==> src/rtl/sumador_serial.sv <==
// sumador_serial: bit-serial adder/subtractor, one full-adder bit per clock, LSB first
module sumador_serial #(
    parameter int WIDTH = 8
) (
    input  logic             clk,
    input  logic             rst_n,
    input  logic             start,
    input  logic [WIDTH-1:0] A,
    input  logic [WIDTH-1:0] B,
    input  logic             Ci,
    input  logic             Sub,
    output logic [WIDTH-1:0] S,
    output logic             Co,
    output logic             Ov,
    output logic             busy,
    output logic             done
);
    localparam int CW = $clog2(WIDTH);
    typedef enum logic [1:0] {IDLE, RUN, DONE} state_t;
    state_t           state, state_next;
    logic [WIDTH-1:0] a_reg, b_reg;
    logic [WIDTH-2:0] sh;
    logic [WIDTH-1:0] sh_cat;
    logic [CW-1:0]    cnt;
    logic             c, sum_bit, c_next, last, accept;
    // Full-adder slice, end-of-operand detect and next-state decode
    always_comb begin
        accept     = start && (state != RUN);
        sum_bit    = a_reg[0] ^ b_reg[0] ^ c;
        c_next     = (a_reg[0] & b_reg[0]) | (a_reg[0] & c) | (b_reg[0] & c);
        last       = (state == RUN) && (cnt == CW'(WIDTH - 1));
        sh_cat     = {sum_bit, sh};
        state_next = accept ? RUN : (state == RUN) ? (last ? DONE : RUN) : IDLE;
        busy       = (state == RUN);
        done       = (state == DONE);
    end
    // State register
    always_ff @(posedge clk or negedge rst_n) begin
        if (!rst_n) state <= IDLE;
        else        state <= state_next;
    end
    // Operand shifters, carry, partial-sum shifter and result registers
    always_ff @(posedge clk or negedge rst_n) begin
        if (!rst_n) begin
            a_reg <= '0;
            b_reg <= '0;
            c     <= 1'b0;
            cnt   <= '0;
            sh    <= '0;
            S     <= '0;
            Co    <= 1'b0;
            Ov    <= 1'b0;
        end else if (accept) begin
            a_reg <= A;
            b_reg <= Sub ? ~B : B;
            c     <= Ci ^ Sub;
            cnt   <= '0;
        end else if (state == RUN) begin
            a_reg <= a_reg >> 1;
            b_reg <= b_reg >> 1;
            c     <= c_next;
            sh    <= sh_cat[WIDTH-1:1];
            cnt   <= cnt + CW'(1);
            if (last) begin
                S  <= sh_cat;
                Co <= c_next;
                Ov <= c ^ c_next;
            end
        end
    end
endmodule

==> config.mk <==
export PLATFORM = ihp-sg13g2
export DESIGN_NAME = sumador_serial
export DESIGN_NICKNAME = d
export VERILOG_FILES = /design/src/rtl/sumador_serial.sv
export SDC_FILE = /design/constraint.sdc
export NUM_CORES = 1
export LEC_CHECK = 0
export ABC_AREA = 1
export ABC_CLOCK_PERIOD_IN_PS = 1200
export BUFFER_PORTS_ARGS = -buffer_cell sg13g2_buf_2
export CORE_MARGIN = 20
export CORE_UTILIZATION = 35
export CTS_CLUSTER_SIZE = 8
export DETAILED_ROUTE_END_ITERATION = 8
export HOLD_SLACK_MARGIN = 0.02
export PLACE_DENSITY = 0.65
export SYNTH_ARGS = -nofsm -noshare
export SYNTH_HDL_FRONTEND = slang
export SYNTH_SLANG_ARGS = --single-unit
==> constraint.sdc <==
create_clock -name clk -period 1.2 [get_ports clk]
set_input_delay 0.12 -clock clk [delete_from_list [all_inputs] [get_ports clk]]
set_output_delay 0.12 -clock clk [all_outputs]
set_load 0.02 [all_outputs]
==> metrics, run 1 <==
Mean Syn Cell Area=16.6 µm²; initial DRC count=56; Remaining Overflow, GRT=0; Hold Vio Cnt, Final=0; critical-path cell list=inv_2 -> nand2_2 -> inv_4 -> buf_1 -> buf_2; port bufs=32; first-pass GRT wire length=8.63 mm; WL Metal3=2.26 mm; Pint=3.23 mW; Initial Util=37.7%; combinational group share of total power=24.8%; setup tns final=0 ns; CTS sink cnt=39; Mapped Cells=199; critical path's largest stage delay=0.18 ns; final slew viol count=0; die height=137 µm; CP arrival=0.90 ns; P_sw=1.13 mW; startpoint types=register; # H-tree levels=3; CP max-delay cell=dfrbpq_1; Antenna Nets Post-Route=0; via count=1,350; status=completed; fin crit period=1.02 ns; ANT cells=0; number of global-route vias before repair=1,466; Detailed Place HPWL=4.03 mm; WL Metal2=2.86 mm; max-cap violations=0; core box area=8750 µm²; Clk network pwr share=12.6%; # Taps=0; DRC=0; max_slew headroom=91.4%; hold_buf cts=0; syn nets=220; Worst Hold Class=in2reg; Fmax achieved=980 MHz; wire per inst=20.5 µm; Layout Area Growth over Synthesis=13.3%; Top-Level Pins=33; first-pass detailed-route iteration total=4; placer's final routability congestion estimate=0.483; Die W=137 µm; RSZ-0062 raised after global routing=false; Buf/Inv on CP=4; Clk Latency, worst-skew pair=0.22 ns; biggest area consumer among synthesized cells=dfrbpq_1; vias per inst=5.38; post-cts sizing count=0; CP top delay family=buffers and inverters; CTS tree=built; Seq cells post-synth=39; largest net degree at the start of global routing=9; fin util=42.7%; PwrDens=1170 nW/µm²; cts bufs inserted=9; total power=4.35 mW; die area=18,800 µm²; NumNets Final=273; post-synth cell types=18; mapped cell area=3300 µm²; CTS Buffer Depth=2; Crit Path Category=reg2out; share of cells above drive strength 1=21.1%; # setup viols final=0; Clock Tree Root=buf_4; register area share after synthesis=58.0%; Synth warnings=1; Max Used Layer=Metal4; clock skew=0.00485 ns; Metal4 wire len=31 µm; Synth area leaders=dfrbpq_1, nand2_1, nand3_1, xor2_1, o21ai_1; max-fanout violation count=0; Clk pin slew, worst setup/hold paths=0.04 ns; post-synth top area share=58.0%; # placed instances=241; Worst VDD drop=5.79 mV; post-route insts no fill=251; Least-Margin Pin Slew=0.215 ns; Crit Path Max Fanout=8; initial antenna violation count=0; setup bufs post-CTS=0; Crit path required time=1.08 ns; Setup crit end kind=output pin; part of the power in registers=62.6%; Total Wirelength=5.15 mm; Net Sw Frac=25.9%; # rows=24; leakage=328 nW; gr usage total=4.08%; Tcrit/Tclk final=85.0%
[power by group through the flow]
stage | clock (mW) | sequential (mW) | combinational (mW)
floorplan | 0 | 2.79 | 0.746
global placement | 0 | 2.74 | 1.08
detailed placement | 0 | 2.75 | 1.10
CTS | 0.565 | 2.73 | 1.11
global route | 0.617 | 2.76 | 1.24
finish | 0.549 | 2.72 | 1.08
[cell usage in the layout (no fill, tap or decap), drive strengths merged]
master / synthesis / routed
o21ai: 13 / 13
nor3: 2 / 2
nand2: 65 / 65
inv: 16 / 17
nor2: 14 / 14
a21o: 1 / 1
buf: 8 / 59
xor2: 9 / 9
a21oi: 10 / 10
nand3: 21 / 21
dfrbpq: 39 / 39
nor2b: 1 / 1
[cell families (layout without fill, tap and decap cells)]
| kind of cell | Yosys count | count (layout) | synth area share, % |
|---|---|---|---|
| AND/OR/NAND/NOR | 103 | 103 | 24.7 |
| flip-flops | 39 | 39 | 58.0 |
| AO/OA/AOI/OAI | 24 | 24 | 6.71 |
| buffers and inverters | 24 | 76 | 6.71 |
| XOR/XNOR | 9 | 9 | 3.96 |
[layout make-up]
type | instances | area [µm²]
fillers | 555 | 5020
flip-flops and latches | 39 | 1910
multi-input cells | 136 | 1160
repair buffers | 50 | 428
clock buffers | 9 | 131
inverters | 16 | 94.3
clock inverters | 1 | 5.44
[worst reg2reg max path, delay by kind of cell (launching register included)]
kind                   cells  stage delay, ns
AO/OA/AOI/OAI              1            0.06
buffers and inverters      1            0.16
flip-flops                 1            0.23
AND/OR/NAND/NOR            3            0.44
[cell usage after synthesis]
library cell,n
nand2_1,62
inv_2,1
xor2_1,9
nor2_2,2
nor2b_2,1
a21oi_1,10
nor3_1,2
a21o_1,1
inv_1,14
nand2_2,3
nor2_1,12
dfrbpq_1,39
o21ai_1,13
buf_2,2
buf_8,4
buf_1,2
nand3_1,21
inv_4,1
[metal layers]
| layer | global-route usage (%) | vias to the layer above |
|---|---|---|
| Metal1 | - | 766 |
| Metal2 | 10.5 | 577 |
| Metal3 | 6.31 | 7 |
| Metal4 | 0 | 0 |
| Metal5 | 0 | - |
[worst paths after layout]
path | from | to | slack, ns | cells past startpoint
min in group asynchronous | rst_n | a_reg[0] | 0.13 | 1
min reg2reg | sh[2] | sh[2] | 0.29 | 2
max reg2reg | cnt[0] | S[5] | 0.19 | 5
max | state[1] | busy | 0.18 | 5
min | A[7] | a_reg[7] | 0.06 | 3
max in group asynchronous | rst_n | a_reg[1] | 0.73 | 3
[stage by stage]
stage | hold WS, ns | setup slack [ns] | cell area, µm²
floorplan | 0.217 | 0.410 | 3300
global placement | 0.281 | 0.250 | 3600
detailed placement | 0.285 | 0.174 | 3600
CTS | 0.0554 | 0.148 | 3730
global route | 0.0503 | 0.0607 | 3730
finish | 0.0637 | 0.180 | 3730
No activity file was read; power rests on OpenSTA's default activity.
==> run 2: changes to the inputs <==
--- a/config.mk
+++ b/config.mk
@@ -10,6 +10,7 @@
 export BUFFER_PORTS_ARGS = -buffer_cell sg13g2_buf_2
 export CORE_MARGIN = 20
 export CORE_UTILIZATION = 35
+export CTS_BUF_LIST = sg13g2_buf_16
 export CTS_CLUSTER_SIZE = 8
 export DETAILED_ROUTE_END_ITERATION = 8
 export HOLD_SLACK_MARGIN = 0.02
==> metrics, run 2 (synthesis gave the netlist of run 1 again) <==
status=completed (unchanged); multi-input logic area=1160 µm² (unchanged); max_slew headroom=91.5% (was 91.4%); Antenna Nets Post-Route=0 (unchanged); max-cap violations=0 (unchanged); Remaining Overflow, GRT=0 (unchanged); die height=137 µm (unchanged); via count=1,348 (was 1,350); crit path to=S[0] (was busy); first-pass detailed-route iteration total=4 (unchanged); startpoint types=register (unchanged); leakage=319 nW (was 328 nW); placer's final routability congestion estimate=0.483 (unchanged); worst r2r path cells=5 (unchanged); Hold Vio Cnt, Final=0 (unchanged); Tcrit/Tclk final=83.5% (was 85.0%); Top-Level Pins=33 (unchanged); Worst VDD drop=16.8 mV (was 5.79 mV); max-fanout violation count=0 (unchanged); Crit Path Category=reg2reg (was reg2out); CTS Buffer Depth=2 (unchanged); core box area=8750 µm² (unchanged); Crit Path Max Fanout=8 (unchanged); share of cells above drive strength 1=21.1% (unchanged); DRC=0 (unchanged); fin util=45.8% (was 42.7%); Metal4 wire len=13 µm (was 31 µm); Crit path required time=1.23 ns (was 1.08 ns); largest net degree at the start of global routing=9 (unchanged); gr usage total=4.11% (was 4.08%); clock skew=0.00318 ns (was 0.00485 ns); r2r setup slk=0.20 ns (was 0.19 ns); fin area=4010 µm² (was 3730 µm²); cts bufs inserted=9 (unchanged); wire per inst=20.8 µm (was 20.5 µm); # Taps=0 (unchanged); placed cell areas=3600 µm² (unchanged); Layout Area Growth over Synthesis=21.7% (was 13.3%); initial antenna violation count=0 (unchanged); CTS tree=built (unchanged); vias per inst=5.37 (was 5.38); register area=1910 µm² (unchanged); Clk pin slew, worst setup/hold paths=0.02 ns (was 0.04 ns); post-route insts no fill=251 (unchanged); # rows=24 (unchanged); hold_buf cts=0 (unchanged); WL Metal2=2.99 mm (was 2.86 mm); Setup crit end kind=register (was output pin); CTS sink cnt=39 (unchanged); Initial Util=37.7% (unchanged); Clock Tree Root=buf_16 (was buf_4); commonest non-fill, non-tap cell in the layout=nand2_1 (unchanged); # H-tree levels=3 (unchanged); Least-Margin Pin Slew=0.214 ns (was 0.215 ns); PwrDens=1320 nW/µm² (was 1170 nW/µm²); first-pass GRT wire length=8.73 mm (was 8.63 mm); final slew viol count=0 (unchanged); initial DRC count=51 (was 56); port bufs=32 (unchanged); setup tns final=0 ns (unchanged); # placed instances=241 (unchanged); pre-CTS setup slack=0.174 ns (unchanged); Detailed Place HPWL=4.03 mm (unchanged); setup bufs post-CTS=0 (unchanged); commonest cells after routing, fill and taps aside=nand2_1, dfrbpq_1, buf_2 (unchanged); WL Metal3=2.22 mm (was 2.26 mm); Clk Latency, worst-skew pair=0.16 ns (was 0.22 ns); ANT cells=0 (unchanged); die area=18,800 µm² (unchanged); Total Wirelength=5.22 mm (was 5.15 mm); Fmax achieved=999 MHz (was 980 MHz); post-cts sizing count=0 (unchanged); NumNets Final=273 (unchanged); # setup viols final=0 (unchanged); RR Startpoint=cnt[0] (unchanged); final worst slack=0.199 ns (was 0.180 ns); worst reg2reg endpoint=S[0] (was S[5]); Die W=137 µm (unchanged); crit path launch=cnt[0] (was state[1]); RSZ-0062 raised after global routing=false (unchanged); worst hold start=A[7] (unchanged); number of global-route vias before repair=1,466 (unchanged); # fillers=539 (was 555); CP arrival=1.03 ns (was 0.90 ns); Worst Hold Class=in2reg (unchanged); fin crit period=1.00 ns (was 1.02 ns)
[run 2: changes by cell type in the layout (fill, tap and decap cells not counted)]
| cell | change |
|---|---|
| buf_16 | +9 |
| buf_4 | -9 |
[run 2: power breakdown]
part / total [mW] / switching [mW] / internal [mW]
clock: 1.49 / 0.402 / 1.09
sequential: 2.73 / 0.199 / 2.53
combinational: 1.09 / 0.662 / 0.426
[run 2: layout make-up]
cell class                      instances  share of cell area [%]
Timing Repair Buffer                   50                    10.7
Clock inverter                          1                   0.136
Multi-Input combinational cell        136                    29.0
Inverter                               16                    2.35
Sequential cell                        39                    47.6
Clock buffer                            9                    10.2
[run 2: worst min path at each step]
stage                     to  slack (ns)  depth (start not counted)
finish              a_reg[7]        0.13                          3
global placement       sh[1]        0.28                          2
CTS                 a_reg[7]        0.12                          3
floorplan                 Co        0.22                          0
detailed placement     sh[3]        0.29                          2
global route        a_reg[7]        0.13                          3
[run 2: stage by stage]
stage	power, mW	hold WS [ns]
after global placement	3.82	0.281
after floorplan	3.53	0.217
after CTS	5.36	0.119
final	5.31	0.132
after detailed placement	3.85	0.285
after global routing	5.59	0.127
[run 2: metal layers]
metal | GRT usage, % | vias up | share of wire (%)
Metal1 | - | 767 | -
Metal2 | 10.6 | 577 | 57
Metal3 | 6.36 | 4 | 43
Metal4 | 0 | 0 | 0.25
Metal5 | 0 | - | 0
[run 2: critical path, stage by stage, from the launching register on]
cell	delay, ns
dfrbpq_1	0.22
nand3_1	0.19
nor2_2	0.18
buf_2	0.16
nand2_1	0.07
o21ai_1	0.05
==> run 3: changes to the inputs <==
--- a/config.mk
+++ b/config.mk
@@ -6,7 +6,7 @@
 export NUM_CORES = 1
 export LEC_CHECK = 0
 export ABC_AREA = 1
-export ABC_CLOCK_PERIOD_IN_PS = 1200
+export ABC_CLOCK_PERIOD_IN_PS = 910
 export BUFFER_PORTS_ARGS = -buffer_cell sg13g2_buf_2
 export CORE_MARGIN = 20
 export CORE_UTILIZATION = 35
@@ -14,7 +14,7 @@
 export CTS_CLUSTER_SIZE = 8
 export DETAILED_ROUTE_END_ITERATION = 8
 export HOLD_SLACK_MARGIN = 0.02
-export PLACE_DENSITY = 0.65
+export PLACE_DENSITY = 0.67
 export SYNTH_ARGS = -nofsm -noshare
 export SYNTH_HDL_FRONTEND = slang
 export SYNTH_SLANG_ARGS = --single-unit
==> constraint.sdc (replaced) <==
create_clock -name clk -period 0.91 [get_ports clk]
set_input_delay 0.091 -clock clk [delete_from_list [all_inputs] [get_ports clk]]
set_output_delay 0.091 -clock clk [all_outputs]
set_load 0.02 [all_outputs]
==> metrics, run 3 (synthesis gave the netlist of run 1 again) <==
number of global-route vias before repair=1,353 (was 1,466); Hold Vio Cnt, Final=0 (unchanged); Clk Latency, worst-skew pair=0.16 ns (about the same); Crit path required time=0.95 ns (was 1.23 ns); Metal4 wire len=37 µm (was 13 µm); Layout Area Growth over Synthesis=24.7% (was 21.7%); RSZ-0062 raised after global routing=true (was false); cts bufs inserted=9 (unchanged); share of cells above drive strength 1=21.6% (was 21.1%); Detailed Place HPWL=4.06 mm (was 4.03 mm); Worst Hold Class=in2reg (unchanged); gr usage total=4.09% (was 4.11%); max_slew headroom=90.9% (was 91.5%); commonest non-fill, non-tap cell in the layout=nand2_1 (unchanged); initial DRC count=57 (was 51); WHS Path Cells=3 (unchanged); fin crit period=0.860 ns (was 1.00 ns); Antenna Nets Post-Route=0 (unchanged); Total Wirelength=5.29 mm (was 5.22 mm); critical-path cell list=inv_2 -> nand2_2 -> inv_4 -> nor2_2 -> buf_2 -> nand2_1 -> nand3_1 (was nand3_1 -> nor2_2 -> buf_2 -> nand2_1 -> o21ai_1); initial antenna violation count=0 (unchanged); die height=137 µm (unchanged); core box area=8750 µm² (unchanged); clock skew=0.00195 ns (was 0.00318 ns); critical path's largest stage delay=0.18 ns (was 0.22 ns); # H-tree levels=3 (unchanged); final slew viol count=0 (unchanged); max-cap violations=0 (unchanged); first-pass GRT wire length=8.42 mm (was 8.73 mm); CTS sink cnt=39 (unchanged); Setup crit end kind=register (unchanged); Remaining Overflow, GRT=0 (unchanged); Initial Util=37.7% (unchanged); placer's final routability congestion estimate=0.481 (was 0.483); Crit Path Max Fanout=8 (unchanged); leakage=317 nW (was 319 nW); CP arrival=0.90 ns (was 1.03 ns); CTS tree=built (unchanged); via count=1,353 (was 1,348); setup tns final=0 ns (unchanged); Max Used Layer=Metal4 (unchanged); Clock Tree Root=buf_16 (unchanged); # setup viols final=0 (unchanged); Worst VDD drop=11.0 mV (was 16.8 mV); worst r2r path cells=7 (was 5); fin util=47.0% (was 45.8%); port bufs=32 (unchanged); Crit Path Category=reg2reg (unchanged); WL Metal2=2.98 mm (was 2.99 mm); # rows=24 (unchanged); CP max-delay cell=dfrbpq_1 (unchanged); Fmax achieved=1160 MHz (was 999 MHz); max-fanout violation count=0 (unchanged); CTS Buffer Depth=2 (unchanged); vias per inst=5.22 (was 5.37); commonest cells after routing, fill and taps aside=nand2_1, dfrbpq_1, buf_2 (unchanged); status=completed (unchanged); Tcrit/Tclk final=94.5% (was 83.5%); NumNets Final=281 (was 273); Clk pin slew, worst setup/hold paths=0.02 ns (about the same); die area=18,800 µm² (unchanged); Top-Level Pins=33 (unchanged); DRC=0 (unchanged); WL Metal3=2.28 mm (was 2.22 mm); largest net degree at the start of global routing=9 (unchanged); startpoint types=register (unchanged); wire per inst=20.4 µm (was 20.8 µm); Die W=137 µm (unchanged); total power=7.10 mW (was 5.31 mW); first-pass detailed-route iteration total=4 (unchanged); # Taps=0 (unchanged); Least-Margin Pin Slew=0.229 ns (was 0.214 ns); PwrDens=1730 nW/µm² (was 1320 nW/µm²); ANT cells=0 (unchanged)
==> run 3: cell types whose count changed in the layout (fill, tap and decap cells not counted), sizes merged <==
cell and delta:
buf +8
==> run 3: stage by stage <==
step	area (µm²)	worst slack (ns)	cells	hold slack, ns
after CTS	4060	0.0247	255	0.0925
after global routing	4110	-0.0146	259	0.106
after global placement	3640	0.0668	245	0.256
after floorplan	3300	0.120	199	0.188
final	4110	0.0500	259	0.104
after detailed placement	3640	0.0292	245	0.266
==> run 3: worst paths after layout <==
path / slack (ns) / start / endpoint
hold / removal: 0.10 / A[7] / a_reg[7]
setup / recovery: 0.05 / state[1] / a_reg[1]
max in group asynchronous: 0.45 / rst_n / b_reg[0]
setup reg to reg: 0.05 / state[1] / a_reg[1]
min in group asynchronous: 0.16 / rst_n / b_reg[5]
hold reg to reg: 0.28 / sh[3] / sh[3]
==> run 3: critical path, delay by kind of cell (launching register included) <==
family                 cells  cell delay (ns)
AND/OR/NAND/NOR            4             0.30
buffers and inverters      3             0.26
flip-flops                 1             0.18
==> run 3: area by class of cell <==
type                       count  area [µm²]
clock buffer                   9         408
inverter                      16        94.3
clock inverter                 1        5.44
fill                         514        4640
timing repair buffer          58         526
sequential                    39        1910
multi-input combinational    136        1160
==> run 3: report_power, final <==
part	switching (mW)	internal, mW
clock	0.530	1.44
sequential	0.235	3.34
combinational	0.922	0.639
total	1.69	5.41
==> run 3: timing repair <==
item	CTS	global route
setup buffers	0	4
endpoints found under the setup margin	1	14
hold buffers	0	0
gates resized for setup	1	5
pin swaps	0	1
==> run 3: per-layer routing <==
metal / vias up / GRT usage (%)
Metal1: 786 / -
Metal2: 559 / 10.5
Metal3: 8 / 6.34
Metal4: 0 / 0
Metal5: - / 0
